===== src/rtl/sub_pkg.sv =====
// Shared types and helpers for the sliced wide subtractor.
package sub_pkg;

    typedef enum logic [1:0] {IDLE, RUN, DONE} state_t;

    localparam int unsigned SLICE_DEFAULT = 32;

    function automatic int unsigned nslice(input int unsigned width, input int unsigned slice);
        return width / slice;
    endfunction

endpackage


===== src/rtl/sub_slice_bin.sv =====
// Combinational SLICE-bit subtract-with-borrow: {bout, d} = a - b - bin.
module sub_slice_bin #(
    parameter int unsigned SLICE = 32
) (
    input  logic [SLICE-1:0] a,
    input  logic [SLICE-1:0] b,
    input  logic             bin,
    output logic [SLICE-1:0] d,
    output logic             bout
);

    always_comb begin
        {bout, d} = {1'b0, a} - {1'b0, b} - (SLICE + 1)'(bin);
    end

endmodule


===== src/rtl/sub_wide_seq.sv =====
// Multi-cycle WIDTH-bit unsigned subtractor: one SLICE-bit slice per cycle, LSB first,
// borrow chained between slices, valid/ready on both sides.
module sub_wide_seq
    import sub_pkg::*;
#(
    parameter int unsigned WIDTH = 128,
    parameter int unsigned SLICE = SLICE_DEFAULT
) (
    input  logic             clk,
    input  logic             rst,
    input  logic             in_valid,
    output logic             in_ready,
    input  logic [WIDTH-1:0] A,
    input  logic [WIDTH-1:0] B,
    output logic             out_valid,
    input  logic             out_ready,
    output logic [WIDTH-1:0] Diff,
    output logic             B_out,
    output logic             busy
);

    localparam int unsigned NSLICE = nslice(WIDTH, SLICE);
    localparam int unsigned CW     = $clog2(NSLICE);

    if ((WIDTH % SLICE) != 0 || NSLICE < 2) begin : g_bad_params
        $error("sub_wide_seq: WIDTH must be a multiple of SLICE with at least two slices");
    end

    state_t           state_q, state_d;
    logic [CW-1:0]    count_q, count_d;
    logic             borrow_q, borrow_d;
    logic [WIDTH-1:0] a_sh_q, a_sh_d;
    logic [WIDTH-1:0] b_sh_q, b_sh_d;
    logic [WIDTH-1:0] diff_q, diff_d;
    logic             b_out_q, b_out_d;
    logic             in_ready_q, in_ready_d;
    logic             out_valid_q, out_valid_d;
    logic             busy_q, busy_d;

    logic [SLICE-1:0] slice_d;
    logic             slice_bo;

    sub_slice_bin #(.SLICE(SLICE)) u_slice (
        .a    (a_sh_q[SLICE-1:0]),
        .b    (b_sh_q[SLICE-1:0]),
        .bin  (borrow_q),
        .d    (slice_d),
        .bout (slice_bo)
    );

    always_comb begin
        state_d  = state_q;
        count_d  = count_q;
        borrow_d = borrow_q;
        a_sh_d   = a_sh_q;
        b_sh_d   = b_sh_q;
        diff_d   = diff_q;
        b_out_d  = b_out_q;

        case (state_q)
            IDLE: begin
                if (in_valid) begin
                    a_sh_d   = A;
                    b_sh_d   = B;
                    borrow_d = 1'b0;
                    count_d  = '0;
                    state_d  = RUN;
                end
            end
            RUN: begin
                a_sh_d   = a_sh_q >> SLICE;
                b_sh_d   = b_sh_q >> SLICE;
                // Slices enter at the MSB end so the first one settles at Diff[SLICE-1:0].
                diff_d   = {slice_d, diff_q[WIDTH-1:SLICE]};
                borrow_d = slice_bo;
                b_out_d  = slice_bo;
                count_d  = count_q + CW'(1);
                if (count_q == CW'(NSLICE - 1)) begin
                    state_d = DONE;
                end
            end
            DONE: begin
                if (out_ready) begin
                    state_d = IDLE;
                end
            end
            default: state_d = IDLE;
        endcase

        in_ready_d  = (state_d == IDLE);
        out_valid_d = (state_d == DONE);
        busy_d      = (state_d != IDLE);
    end

    always_ff @(posedge clk) begin
        if (rst) begin
            state_q     <= IDLE;
            count_q     <= '0;
            borrow_q    <= 1'b0;
            a_sh_q      <= '0;
            b_sh_q      <= '0;
            diff_q      <= '0;
            b_out_q     <= 1'b0;
            in_ready_q  <= 1'b1;
            out_valid_q <= 1'b0;
            busy_q      <= 1'b0;
        end else begin
            state_q     <= state_d;
            count_q     <= count_d;
            borrow_q    <= borrow_d;
            a_sh_q      <= a_sh_d;
            b_sh_q      <= b_sh_d;
            diff_q      <= diff_d;
            b_out_q     <= b_out_d;
            in_ready_q  <= in_ready_d;
            out_valid_q <= out_valid_d;
            busy_q      <= busy_d;
        end
    end

    assign in_ready  = in_ready_q;
    assign out_valid = out_valid_q;
    assign busy      = busy_q;
    assign Diff      = diff_q;
    assign B_out     = b_out_q;

endmodule


===== config.mk =====
export PLATFORM = ihp-sg13g2
export DESIGN_NAME = sub_wide_seq
export DESIGN_NICKNAME = d
export VERILOG_FILES = /design/src/rtl/sub_pkg.sv /design/src/rtl/sub_slice_bin.sv /design/src/rtl/sub_wide_seq.sv
export SDC_FILE = /design/constraint.sdc
export NUM_CORES = 1
export LEC_CHECK = 0
export ABC_CLOCK_PERIOD_IN_PS = 5170
export BUFFER_PORTS_ARGS = -buffer_cell sg13g2_buf_2
export CAP_MARGIN = 20
export CORE_UTILIZATION = 63
export CTS_BUF_LIST = sg13g2_buf_8
export DETAILED_ROUTE_END_ITERATION = 8
export GPL_TIMING_DRIVEN = 0
export HOLD_SLACK_MARGIN = 0.12
export PLACE_DENSITY = 0.9
export SLEW_MARGIN = 40
export SYNTH_ARGS = -nofsm -noshare
export SYNTH_HDL_FRONTEND = slang
export SYNTH_HIERARCHICAL = 1
export SYNTH_SLANG_ARGS = --single-unit

===== constraint.sdc =====
create_clock -name clk -period 5.17 [get_ports clk]
set_clock_uncertainty 0.05 [all_clocks]
set_input_delay 1.034 -clock clk [delete_from_list [all_inputs] [get_ports clk]]
set_output_delay 1.034 -clock clk [all_outputs]
set_load 0.1 [all_outputs]

# [Word level (Yosys, flattened, before mapping)]
# Index checks and enable logic that the tools add are counted.
[word_totals] rom_bits=0 mem_count=0 latch_bits=0 in_bits=260 wordCells=35 ram_bits=0 out_inout_bits=132 register_bits=393
[classes] order_cmp=0 n_eq_ne=5 div_mod_pow=0 n_shift=0 n_addsub=3 n_reduce_logical=5 n_mux=12 multipliers=0 n_bitwise=0
[ops] op="128-bit one-hot mux with 2 select lines" count=2
[ops] op="128-bit two-way mux" count=2
[ops] op="32-bit by 32-bit subtractor with 33-bit output" count=1
[ops] op="33-bit by 1-bit subtractor with 33-bit output" count=1
[ops] op="2-bit two-way mux" count=4
[ops] op="2-bit equality test (second input constant)" count=3
[ops] op="2-bit one-hot mux with 3 select lines" count=1
[ops] op="2-bit logical NOT" count=2
[ops] op="2-bit one-hot mux with 2 select lines" count=1
[ops] op="2-bit nonzero test" count=2
[ops] op="2-bit by 1-bit adder with 2-bit output (second input constant)" count=1
[ops] op="2-bit by 1-bit equality test with 1-bit output (second input constant)" count=1
[ops] op="2-bit inequality test (second input constant)" count=1
[ops] op="1-bit one-hot mux with 2 select lines" count=1
[ops] op="2-bit AND reduction" count=1
[ops] op="1-bit two-way mux" count=1

# [Longest topological paths before layout]
# Gate-level depths: netlist (run 1).
[depth] depth_word=4 mapped_depth=15 ltp_nobuf=14

# [Cells and area by module]
# The synthesis (run 1) kept the hierarchy.
[by_module_without_submodules] mod="sub_wide_seq" seq_area_each_um2=19203.6 n_inst=1 area_per_inst_um2=35271.9 cells_each=1981
[by_module_without_submodules] mod="sub_slice_bin" seq_area_each_um2=0.0 n_inst=1 area_per_inst_um2=3882.4 cells_each=387

# [Worst setup path after synthesis (run 1)]
# Ideal clock, no wire load.
[synth_timing] path_type="register to register" start="register a_sh_q[0]" end="register b_out_q (netlist: B_out)" synth_period_minus_slack_ps=1930 path_buffers=0 t_required_ps=4994 t_arrival_ps=1754 stages_incl_launch_ff=15 setup_time_ps=126 slack_ps=3240 path_cell_list="dfrbpq_1 > nand2b_2 > a221oi_1 > nor4_2 > or3_1 > a21o_1 > a21oi_2 > or3_1 > a22oi_1 > nor4_2 > a21oi_2 > nor4_2 > or3_1 > nand2_1 > a21oi_1"
[synth_via] elab_chain_len=2
[synth_lines] item="from (decl)" line_no="sub_wide_seq.sv:32" text="logic [WIDTH-1:0] a_sh_q, a_sh_d;"
[synth_lines] item="from (signal assigned)" line_no="sub_wide_seq.sv:111" text="a_sh_q <= a_sh_d;"
[synth_lines] item="32-bit by 32-bit subtractor with 33-bit output" line_no="sub_slice_bin.sv:13" text="{bout, d} = {1'b0, a} - {1'b0, b} - (SLICE + 1)'(bin);"
[synth_lines] item="33-bit by 1-bit subtractor with 33-bit output" line_no="sub_slice_bin.sv:13"
[synth_lines] item="via slice_bo" line_no="sub_wide_seq.sv:41" text="logic slice_bo;"
[synth_lines] item="to (signal assigned)" line_no="sub_wide_seq.sv:114" text="b_out_q <= b_out_d;"
[synth_lines] item="to (decl)" line_no="sub_wide_seq.sv:35" text="logic b_out_q, b_out_d;"
# The timed path passes the listed nets, and every way through them passes these cells.
# A chain may end at the register's enable or synchronous reset.

# [Final worst setup path (run 1)]
[layout_timing] start="input port in_valid" end="register b_sh_q[47]"
[layout_via] elab_chain_len=2
[layout_lines] item="from (decl)" line_no="sub_wide_seq.sv:11" text="input logic in_valid,"
[layout_lines] item="2-bit inequality test (no line)"
[layout_lines] item="2-bit AND reduction (no line)"
[layout_lines] item="to (signal assigned)" line_no="sub_wide_seq.sv:112" text="b_sh_q <= b_sh_d;"
[layout_lines] item="to (decl)" line_no="sub_wide_seq.sv:33" text="logic [WIDTH-1:0] b_sh_q, b_sh_d;"
# Every way passes these cells.

==> results of run 1 <==
Yosys cell counts (all sizes together), types with 37 or more instances:
| cell | number |
|---|---|
| nand2b | 189 |
| o21ai | 170 |
| nor2b | 103 |
| buf | 195 |
| mux2 | 66 |
| nand2 | 418 |
| dfrbpq | 392 |
| a221oi | 201 |
| nor2 | 37 |
| inv | 220 |
| a21oi | 234 |
| xnor2 | 45 |
worst max path at each step:
stage | start | end | cells after the start
6_report | in_valid | b_sh_q[47]$_SDFFE_PP0P_ | 10
5_1_grt | in_valid | a_sh_q[40]$_SDFFE_PP0P_ | 10
4_1_cts | in_valid | b_sh_q[47]$_SDFFE_PP0P_ | 10
3_5_place_dp | in_valid | b_sh_q[47]$_SDFFE_PP0P_ | 10
3_3_place_gp | b_sh_q[8]$_SDFFE_PP0P_ | B_out$_SDFFE_PP0P_ | 14
2_1_floorplan | a_sh_q[0]$_SDFFE_PP0P_ | B_out$_SDFFE_PP0P_ | 14
cells by family (layout without fill, tap and decap cells):
kind of cell,count (synthesis),count (layout),share of synthesized area
simple gates,810,810,0.1702
buf+inv,415,1044,0.1117
other cells,1,392,0.0001854
flops,392,392,0.4905
compound gates,625,625,0.1750
mux,66,66,0.03058
xor+xnor,59,59,0.02187
stage by stage:
stage | setup slack [ns] | power, mW | util
2_1_floorplan | 3.240 | 5.321 | -
3_3_place_gp | 2.839 | 5.605 | 0.7453
4_1_cts | 2.441 | 7.347 | 0.7907
6_report | 2.381 | 7.383 | 0.7911
5_1_grt | 2.342 | 7.593 | 0.7911
3_5_place_dp | 2.134 | 5.698 | 0.7656
power by group:
group	internal, mW	switching [mW]	total, mW
clock network	0.924	0.764	1.69
logic	0.490	0.758	1.25
registers	4.35	0.0964	4.45
per-layer routing:
metal	wire, um	track usage	vias up
Metal5	156	0	-
Metal1	-	-	10010
Metal2	50620	0.4126	9366
Metal3	39920	0.2251	1171
Metal4	8970	0.01396	14
flip-flops by register name, indices dropped and copies added (netlist names):
register and flops:
count_q 2, Diff 128, state_q 2, borrow_q 1, in_ready 1, b_sh_q 128
a_sh_q 128, B_out 1, busy 1
worst max-delay path: cells and delay by family:
| family | cells | cell delay [ns] |
|---|---|---|
| AOI/OAI and AO/OA | 2 | 0.28 |
| buffers and inverters | 8 | 1.58 |
final cells by class:
| class | count | area (sq um) |
|---|---|---|
| multi-input cells | 1560 | 15570 |
| tie cells | 392 | 2845 |
| plain buffers | 195 | 3163 |
| repair buffers | 564 | 4801 |
| fillers | 2468 | 12760 |
| inverters | 220 | 1210 |
| flip-flops and latches | 392 | 19200 |
| clock buffers | 65 | 1533 |
==> summary.md, run 1 <==
| Metric | Value |
|---|---|
| Worst Setup Path Type | input port to flop |
| Arr. time, crit path | 2.91 ns |
| Placer Congestion | 0.5863 |
| Setup crit start kind | input port |
| Total GRT Usage | 0.1578 |
| 1st-iter DRT viols | 1,851 |
| Tap cells | 0 |
| Starting Density | 0.6409 |
| Warnings, synthesis | 4 |
| Die H | 284.3 um |
| Hold Path Depth | 2 |
| Finished Cell Area | 48,330 sq um |
| Hold wc startpoint | b_sh_q[98]$_SDFFE_PP0P_ |
| TritonCTS Buffers | 58 |
| Via total after detailed routing | 20,560 |
| Status | finished, final reports clean |
| Cell Area, Synth | 39,150 sq um |
| Core Rows | 65 |
| # DRC | 0 |
| Setup bufs post-CTS | 0 |
| Worst Setup End Kind | flop |
| VDD IR-drop max | 9.865 mV |
| Static leakage | 1137 nW |
| FF+latch count, synth | 392 |
| Pin count of the biggest net entering global routing | 11 |
| Hold-fix buffers, CTS | 0 |
| CTS tree | done |
| Post-DP HPWL | 82.53 mm |
| Commonest non-fill, non-tap cell in the layout | buf_2 |
| Fin crit share | 0.5394 |
| R2r worst-path depth | 14 |
| CTS Sinks | 392 |
| Layout overhead on the synthesized area | 23.42% |
| CTS Buffer Depth | 3 |
| Gates resized, CTS repair | 0 |
| CTS root buf | buf_8 |
| Slew headroom | 0.7098 |
| Max Transition Viols Final | 0 |
| Worst slew pin tran | 0.7277 ns |
| Crit-path max cell delay | 0.55 ns |
| Slowest cell on crit path | buf_1 |
| Final #Nets | 3,643 |
| Finished Layout Cells | 3,388 |
| H-tree level count | 3 |
| Port Buf Inserts | 390 |
| # setup viols final | 0 |
| Reg-to-reg startpoint | b_sh_q[8]$_SDFFE_PP0P_ |
| Synth area leaders | dfrbpq_1 (49%), nand2_1 (7.7%), a221oi_1 (7.5%), a21oi_1 (5.3%), nand2b_1 (4.3%) |
| Distinct cells, synth | 37 |
| Worst hold path endpoint | b_sh_q[98]$_SDFFE_PP0P_ |
| Hold/Removal Path Class | flop to flop |
| Number of global-route vias before repair | 20,010 |
| CP Max Fanout | 8 |
| Hold slack | 0.2485 ns |
| Wire per inst | 29.42 um |
| Flop2flop setup slack | 2.69 ns |
| Sequential share of the synthesized area | 0.4905 |
| Synth top area share | 0.4905 |
| DP Area | 46,770 sq um |
| Final WL | 99.67 mm |
| Initial antenna violation count | 0 |
| Worst skew pair latency | 0.31 ns |
| Post-placement cell count | 3,320 |
| Power density over the cells | 152.8 nW/um^2 |
| Die Span X | 284.3 um |
| Synthesized instance count | 2,368 |
| Fraction of layout cells with a size suffix above 1 | 0.1798 |
| Die ar. | 80,830 sq um |
| MaxCap Viol Count | 0 |
| TNS Setup | 0 ns |
| Reg-to-reg endpoint | borrow_q$_SDFFE_PP0P_ |
| Post-synth top area cell | dfrbpq_1 |
| Core Box Area | 61,090 sq um |
| Max-fanout violation count | 0 |
| RSZ-0062 raised after global routing | no |
| ANT nets after route | 0 |
| Fin crit period | 2.789 ns |
| Critical path cell sequence | buf_2, buf_8, buf_1, o21ai_1, buf_4, buf_16, buf_1, buf_16, buf_1, a221oi_1 |
| Avg Cell Area, Syn | 16.53 sq um |
| Most used cell, CP | buf_1 |
| Ports | 392 |
| CP Data Required Time | 5.29 ns |
| Hold violation count in the final report | 0 |
| Most frequent cells in the layout | buf_2 (430), nand2_1 (417), dfrbpq_1 (392), tiehi (392), buf_1 (234) |
| Most common flop cell mapped by yosys | dfrbpq_1 |
| Total gr overflow | 0 |
| Ant. Diodes | 0 |
| Clock slew at reported path FFs | 0.03 ns |
| Fmax | 0.3586 GHz |
| TritonRoute pass-1 iters | 5 |
| Vias/cell | 6.068 |
| First-pass GRT wire length | 148.0 mm |
Note: power is estimated with default switching activity, not from simulation.
==> run 2, diff against run 1 <==
- ABC_CLOCK_PERIOD_IN_PS: 5170 -> 2600
- CORE_UTILIZATION: 63 -> 58
- PLACE_DENSITY: 0.9 -> 0.83
- clock period: 5.17 -> 2.6 ns (I/O delays scaled with it)
==> run 2 against run 1 <==
Setup slack worse by 2.2 ns. Hold slack worse by 0.00075 ns. Largest cell class unchanged. Final cell count about the same. Core utilization fell by 6.5 points. Critical endpoint is now borrow_q$_SDFFE_PP0P_. Highest routed layer unchanged. Clock-buffer cell count unchanged. Flip-flop and latch count unchanged.
==> summary.md, run 2 (synthesis gave the netlist of run 1 again) <==
| Metric | Value |
|---|---|
| Status | finished, final reports clean |
| CTS tree | done |
| Number of global-route vias before repair | 19,720 (-1.5%) |
| Power density over the cells | 303.2 nW/um^2 (+98%) |
| Hold slack | 0.2478 ns (-0.0007540 ns) |
| CTS root buf | buf_8 |
| CTS Sinks | 392 (unchanged) |
| TritonCTS Buffers | 58 (unchanged) |
| First-pass GRT wire length | 143.8 mm (-2.9%) |
| Commonest non-fill, non-tap cell in the layout | buf_2 |
| Finished Layout Cells | 3,390 (+0.059%) |
| Fin crit share | 0.9204 |
| Via total after detailed routing | 20,060 (-2.4%) |
| Die ar. | 86,920 sq um (+7.5%) |
| Worst slew pin tran | 0.7015 ns (-0.02618 ns) |
| Wire per inst | 28.64 um (-2.7%) |
| Pin count of the biggest net entering global routing | 11 (unchanged) |
| Worst Setup End Kind | flop |
| Max-fanout violation count | 0 (unchanged) |
| Worst skew pair latency | 0.32 ns (about the same) |
| Core Rows | 68 (+4.6%) |
| DR WL Metal3 | 40.41 mm (+1.2%) |
| Metal2 Wirelength | 50.07 mm (-1.1%) |
| Total gr overflow | 0 (unchanged) |
| Clock power frac | 0.229 (about the same) |
| MaxCap Viol Count | 0 (unchanged) |
| WL Metal4 | 6.598 mm (-26%) |
| Initial antenna violation count | 0 (unchanged) |
| Placer Congestion | 0.5761 (-1.7%) |
| Fin crit period | 2.393 ns |
| Die H | 294.8 um (+3.7%) |
| Max Transition Viols Final | 0 (unchanged) |
| CP Max Fanout | 6 (-2) |
| Hold violation count in the final report | 0 (unchanged) |
| Vias/cell | 5.917 (-2.5%) |
| Final #Nets | 3,645 (+0.055%) |
| Sw power | 3.191 mW (+97%) |
| Arr. time, crit path | 2.52 ns (-0.39 ns) |
| # setup viols final | 0 (unchanged) |
| Int Power | 11.46 mW (+99%) |
| Starting Density | 0.5877 (-0.05324) |
| CTS Buffer Depth | 3 (unchanged) |
| Fmax | 0.4179 GHz |
| Port Buf Inserts | 390 (unchanged) |
| Ant. Diodes | 0 (unchanged) |
| Most frequent cells in the layout | buf_2 (430), nand2_1 (417), dfrbpq_1 (392), tiehi (392), buf_1 (236) |
| ANT nets after route | 0 (unchanged) |
| Post-placement cell count | 3,321 (+0.030%) |
| CP Data Required Time | 2.73 ns (-2.56 ns) |
| Total GRT Usage | 0.1428 (-0.01493) |
| Gate power share | 0.168 (about the same) |
| VDD IR-drop max | 9.384 mV (-4.9%) |
| Final WL | 97.08 mm (-2.6%) |
| Slew headroom | 0.7202 (+0.01044) |
| Layout overhead on the synthesized area | 23.46% (about the same) |
| Worst Setup Path Type | flop to flop |
| Hold-fix buffers, CTS | 0 (unchanged) |
| Die Span X | 294.8 um (+3.7%) |
| TNS Setup | 0 ns (unchanged) |
| Core Box Area | 66,620 sq um (+9.1%) |
| Switching Fraction | 0.2178 (-0.001462) |
| Flop2flop setup slack | 0.21 ns (-2.48 ns) |
| Hold/Removal Path Class | flop to flop |
| Tap cells | 0 (unchanged) |
| Post-DP HPWL | 82.07 mm (-0.55%) |
| DP Area | 46,780 sq um (about the same) |
| H-tree level count | 3 (unchanged) |
| Clock slew at reported path FFs | 0.03 ns (about the same) |
| Fraction of layout cells with a size suffix above 1 | 0.1796 (about the same) |
| Static leakage | 1450 nW (+28%) |
| Ports | 392 (unchanged) |
| RSZ-0062 raised after global routing | no |
| TritonRoute pass-1 iters | 5 (unchanged) |
| Setup crit start kind | flop |
| Finished Cell Area | 48,340 sq um (about the same) |
| # DRC | 0 (unchanged) |
| Sequential Power Share | 0.603 (about the same) |
| 1st-iter DRT viols | 1,548 (-16%) |
-- run 2: cell types whose count changed in the layout (fill, tap and decap cells not counted), sizes merged --
cell	before	now
buf	824	826
-- run 2: final timing paths --
check | start | end | cells after the start
hold / removal | b_sh_q[107]$_SDFFE_PP0P_ | b_sh_q[107]$_SDFFE_PP0P_ | 2
hold reg to reg | b_sh_q[107]$_SDFFE_PP0P_ | b_sh_q[107]$_SDFFE_PP0P_ | 2
setup reg to reg | b_sh_q[19]$_SDFFE_PP0P_ | borrow_q$_SDFFE_PP0P_ | 14
setup / recovery | b_sh_q[19]$_SDFFE_PP0P_ | borrow_q$_SDFFE_PP0P_ | 14
-- run 2: cell type report --
| cell class | count | area (sq um) |
|---|---|---|
| buffer | 195 | 3163 |
| clock buffer | 65 | 1533 |
| fill | 3058 | 18280 |
| inverter | 220 | 1210 |
| multi-input combinational | 1560 | 15570 |
| sequential | 392 | 19200 |
| tie | 392 | 2845 |
| timing repair buffer | 566 | 4815 |
-- run 2: power by group through the flow --
stage	Clock (mW)	Sequential (mW)	Combinational, mW
after CTS	3.35	8.84	2.43
after detailed placement	0	8.92	2.42
after floorplan	0	9.19	1.39
after global placement	0	8.90	2.26
after global routing	3.57	8.86	2.67
final	3.35	8.84	2.47
-- run 2: what timing repair did --
| item | 4_1_cts | 5_1_grt |
|---|---|---|
| endpoints found under the setup margin | 0 | 3 |
| gates resized for setup | 0 | 0 |
| setup buffers | 0 | 2 |
-- run 2: stage by stage --
step | power [mW] | utilization | setup slack [ns]
after global routing | 15.10 | 0.7256 | 0.009800
final | 14.66 | 0.7256 | 0.2068
after detailed placement | 11.34 | 0.7021 | 0.01655
after CTS | 14.62 | 0.7251 | 0.1612
after global placement | 11.16 | 0.6834 | 0.2558
after floorplan | 10.58 | - | 0.6701
-- run 2: critical path, cell delays in order, from the launching register on --
cell and delay, ns:
dfrbpq_1 0.27, xor2_1 0.26, or3_1 0.16, nand4_1 0.15, nand2_1 0.13, a21oi_2 0.05, a21oi_2 0.15, or3_1 0.17
a22oi_1 0.10, nor4_2 0.19, a21oi_2 0.12, nor4_2 0.14, or3_1 0.12, nand2_1 0.10, a21oi_1 0.09
-- run 2: routing by layer --
layer	part of all wire	global-route usage
Metal5	0.000041	0
Metal4	0.068	0.005998
Metal3	0.42	0.2115
Metal2	0.52	0.3698
==> run 3, diff against run 2 <==
--- a/config.mk
+++ b/config.mk
@@ -10,2 +10,3 @@
 export CAP_MARGIN = 20
+export CORE_MARGIN = 24
 export CORE_UTILIZATION = 58
==> constraint.sdc (replaced) <==
create_clock -name clk -period 2.6 [get_ports clk]
set_clock_uncertainty 0.05 [all_clocks]
set_input_delay 0.13 -clock clk [delete_from_list [all_inputs] [get_ports clk]]
set_output_delay 0.13 -clock clk [all_outputs]
set_load 0.1 [all_outputs]
==> run 3 against run 2 <==
Critical path depth unchanged. Final cell count grew 7.5%. Clock power increased by 3%. Sequential share of layout area shrank 3.1 points. Total power grew 3.1%. Maximum frequency down 0.18%. Core utilization increased by 6.1 points. Largest power group unchanged. Die area up 9.0%. Global-route usage grew 2.2 points. Register-to-register slack about the same.
==> summary.md, run 3 (synthesis gave the netlist of run 1 again) <==
| Metric | Value |
|---|---|
| Worst skew pair latency | 0.33 ns (about the same) |
| CP Max Fanout | 6 (unchanged) |
| Final WL | 122.0 mm (+26%) |
| Pin count of the biggest net entering global routing | 11 (unchanged) |
| Fmax | 0.4171 GHz (-0.18%) |
| Gate power share | 0.186 (+0.018) |
| Metal3 Track Usage GR | 0.2210 (+0.009563) |
| Core Box Area | 66,750 sq um (+0.19%) |
| VDD IR-drop max | 8.526 mV (-9.1%) |
| # DRC | 0 (unchanged) |
| Slew headroom | 0.7101 (-0.01011) |
| Worst Setup End Kind | flop |
| Initial antenna violation count | 1 (+1) |
| Power density over the cells | 288.1 nW/um^2 (-5.0%) |
| Total GRT Usage | 0.1652 (+0.02240) |
| Setup crit start kind | flop |
| Placer Congestion | 0.5733 (-0.49%) |
| R2r worst-path depth | 14 (unchanged) |
| Port Buf Inserts | 390 (unchanged) |
| CTS Sinks | 392 (unchanged) |
| TritonRoute pass-1 iters | 7 (+2) |
| TritonCTS Buffers | 59 (+1.7%) |
| Max-fanout violation count | 0 (unchanged) |
| Worst hold path endpoint | b_sh_q[53]$_SDFFE_PP0P_ |
| Hold wc startpoint | B[53] |
| Setup bufs post-CTS | 0 (unchanged) |
| Total gr overflow | 0 (unchanged) |
| ANT nets after route | 0 (unchanged) |
| Commonest non-fill, non-tap cell in the layout | buf_2 |
| Ports | 392 (unchanged) |
| Die ar. | 94,760 sq um (+9.0%) |
| Post-DP HPWL | 84.61 mm (+3.1%) |
| First-pass GRT wire length | 177.4 mm (+23%) |
| Layout fillers | 2,407 (-21%) |
| CTS root buf | buf_8 |
| Register area | 19,200 sq um (unchanged) |
| Sw power | 3.440 mW (+7.8%) |
| CTS tree | done |
| Finished Cell Area | 52,480 sq um (+8.6%) |
| Fraction of layout cells with a size suffix above 1 | 0.1674 (-0.01220) |
| CP Data Required Time | 2.73 ns (about the same) |
| Starting Density | 0.5866 (-0.001086) |
| Hold violation count in the final report | 0 (unchanged) |
| Vias/cell | 6.389 (+8.0%) |
| Reg-to-reg startpoint | b_sh_q[19]$_SDFFE_PP0P_ |
| Fin crit share | 0.9221 (+0.001693) |
| Wire per inst | 33.47 um (+17%) |
| Sequential Power Share | 0.585 (-0.018) |
| Arr. time, crit path | 2.53 ns (about the same) |
| Switching Fraction | 0.2276 (+0.009831) |
| Number of global-route vias before repair | 22,430 (+14%) |
| Core Rows | 68 (unchanged) |
| Clock slew at reported path FFs | 0.03 ns (about the same) |
| Reg-to-reg endpoint | borrow_q$_SDFFE_PP0P_ |
| Die H | 307.8 um (+4.4%) |
| Busiest grt layer | Metal2 |
| TNS Setup | 0 ns (unchanged) |
| Metal2 usage | 0.4258 (+0.05608) |
| GR Util Metal4 | 0.03897 (+0.03297) |
| Worst slew pin tran | 0.7269 ns (+0.02534 ns) |
| Worst Setup Path Type | flop to flop |
| # setup viols final | 0 (unchanged) |
| DP Area | 46,780 sq um (unchanged) |
| Hold Path Depth | 4 (+2) |
| Flop2flop setup slack | 0.20 ns (about the same) |
| CTS Buffer Depth | 3 (unchanged) |
| Final #Nets | 3,896 (+6.9%) |
| Most frequent cells in the layout | buf_2 (430), nand2_1 (417), dfrbpq_1 (392), tiehi (392), dlygate4sd3_1 (252) |
| Layout overhead on the synthesized area | 34.02% |
| Area of the multi-input gates | 15,570 sq um (unchanged) |
| Die Span X | 307.8 um (+4.4%) |
| H-tree level count | 3 (unchanged) |
| Via total after detailed routing | 23,280 (+16%) |
| Tap cells | 0 (unchanged) |
| Fin crit period | 2.398 ns (+0.004403 ns) |
| Clock power frac | 0.228 (about the same) |
| Int Power | 11.67 mW (+1.9%) |
| RSZ-0062 raised after global routing | no |
| MaxCap Viol Count | 0 (unchanged) |
| 1st-iter DRT viols | 2,415 (+56%) |
| Static leakage | 1367 nW (-5.7%) |
| Max Transition Viols Final | 0 (unchanged) |
| Hold/Removal Path Class | input port to flop |
| Status | finished, final reports clean |
| Total power | 15.12 mW (+3.1%) |
-- run 3: cell count changes in the layout (fill, tap and decap cells not counted) --
cell           change
dlygate4sd3_1    +252
inv_1              +2
inv_8              +1
antennanp          +1
buf_1              -2
-- run 3: how the worst max path moves through the flow --
stage | start | endpoint | slack, ns | cells past startpoint
after floorplan | a_sh_q[0]$_SDFFE_PP0P_ | B_out$_SDFFE_PP0P_ | 0.67 | 14
after global placement | a_sh_q[8]$_SDFFE_PP0P_ | B_out$_SDFFE_PP0P_ | 0.32 | 14
after detailed placement | b_sh_q[19]$_SDFFE_PP0P_ | borrow_q$_SDFFE_PP0P_ | 0.27 | 14
after CTS | a_sh_q[8]$_SDFFE_PP0P_ | borrow_q$_SDFFE_PP0P_ | 0.24 | 14
after global routing | a_sh_q[8]$_SDFFE_PP0P_ | Diff[126]$_SDFFE_PP0P_ | 0.02 | 14
final | b_sh_q[19]$_SDFFE_PP0P_ | borrow_q$_SDFFE_PP0P_ | 0.20 | 14
-- run 3: through the flow --
step | hold slack [ns] | utilization | worst slack (ns) | instances
3_3_place_gp | 0.2292 | 0.6821 | 0.3167 | 3149
3_5_place_dp | 0.2361 | 0.7008 | 0.2653 | 3321
6_report | 0.1537 | 0.7862 | 0.2024 | 3644
2_1_floorplan | 0.1812 | - | 0.6701 | 2759
5_1_grt | 0.1295 | 0.7862 | 0.01670 | 3644
4_1_cts | 0.1202 | 0.7859 | 0.2389 | 3641
-- run 3: area by class of cell --
type | count | area share
diodes | 1 | 0.0001037
clock inverters | 3 | 0.0005532
tie cells | 392 | 0.05421
multi-input cells | 1560 | 0.2967
repair buffers | 816 | 0.1699
flip-flops and latches | 392 | 0.3659
plain buffers | 195 | 0.06027
inverters | 220 | 0.02306
clock buffers | 65 | 0.02922
-- run 3: layer usage --
layer / vias to the layer above / routed length, um
Metal5: - / 231
Metal4: 30 / 16210
Metal3: 1779 / 46620
Metal2: 10950 / 58910
Metal1: 10520 / -
-- run 3: timing repair --
action,4_1_cts,5_1_grt
hold buffers,252,0
resized for setup,0,0
endpoints found under the setup margin,0,0
endpoints found under the hold margin,253,0
-- run 3: power by group through the flow --
stage / Clock (mW) / Sequential [mW] / Combinational, mW
after floorplan: 0 / 9.19 / 1.39
after global placement: 0 / 8.90 / 2.27
after detailed placement: 0 / 8.91 / 2.43
after CTS: 3.37 / 8.83 / 2.67
after global routing: 3.66 / 8.87 / 2.99
final: 3.45 / 8.85 / 2.81
-- run 3: critical path, stage by stage (launching register included) --
cell	delay (ns)
dfrbpq_1	0.27
xor2_1	0.27
or3_1	0.17
nand4_1	0.15
nand2_1	0.13
a21oi_2	0.05
a21oi_2	0.15
or3_1	0.15
a22oi_1	0.08
nor4_2	0.24
a21oi_2	0.12
nor4_2	0.14
or3_1	0.12
nand2_1	0.09
a21oi_1	0.07
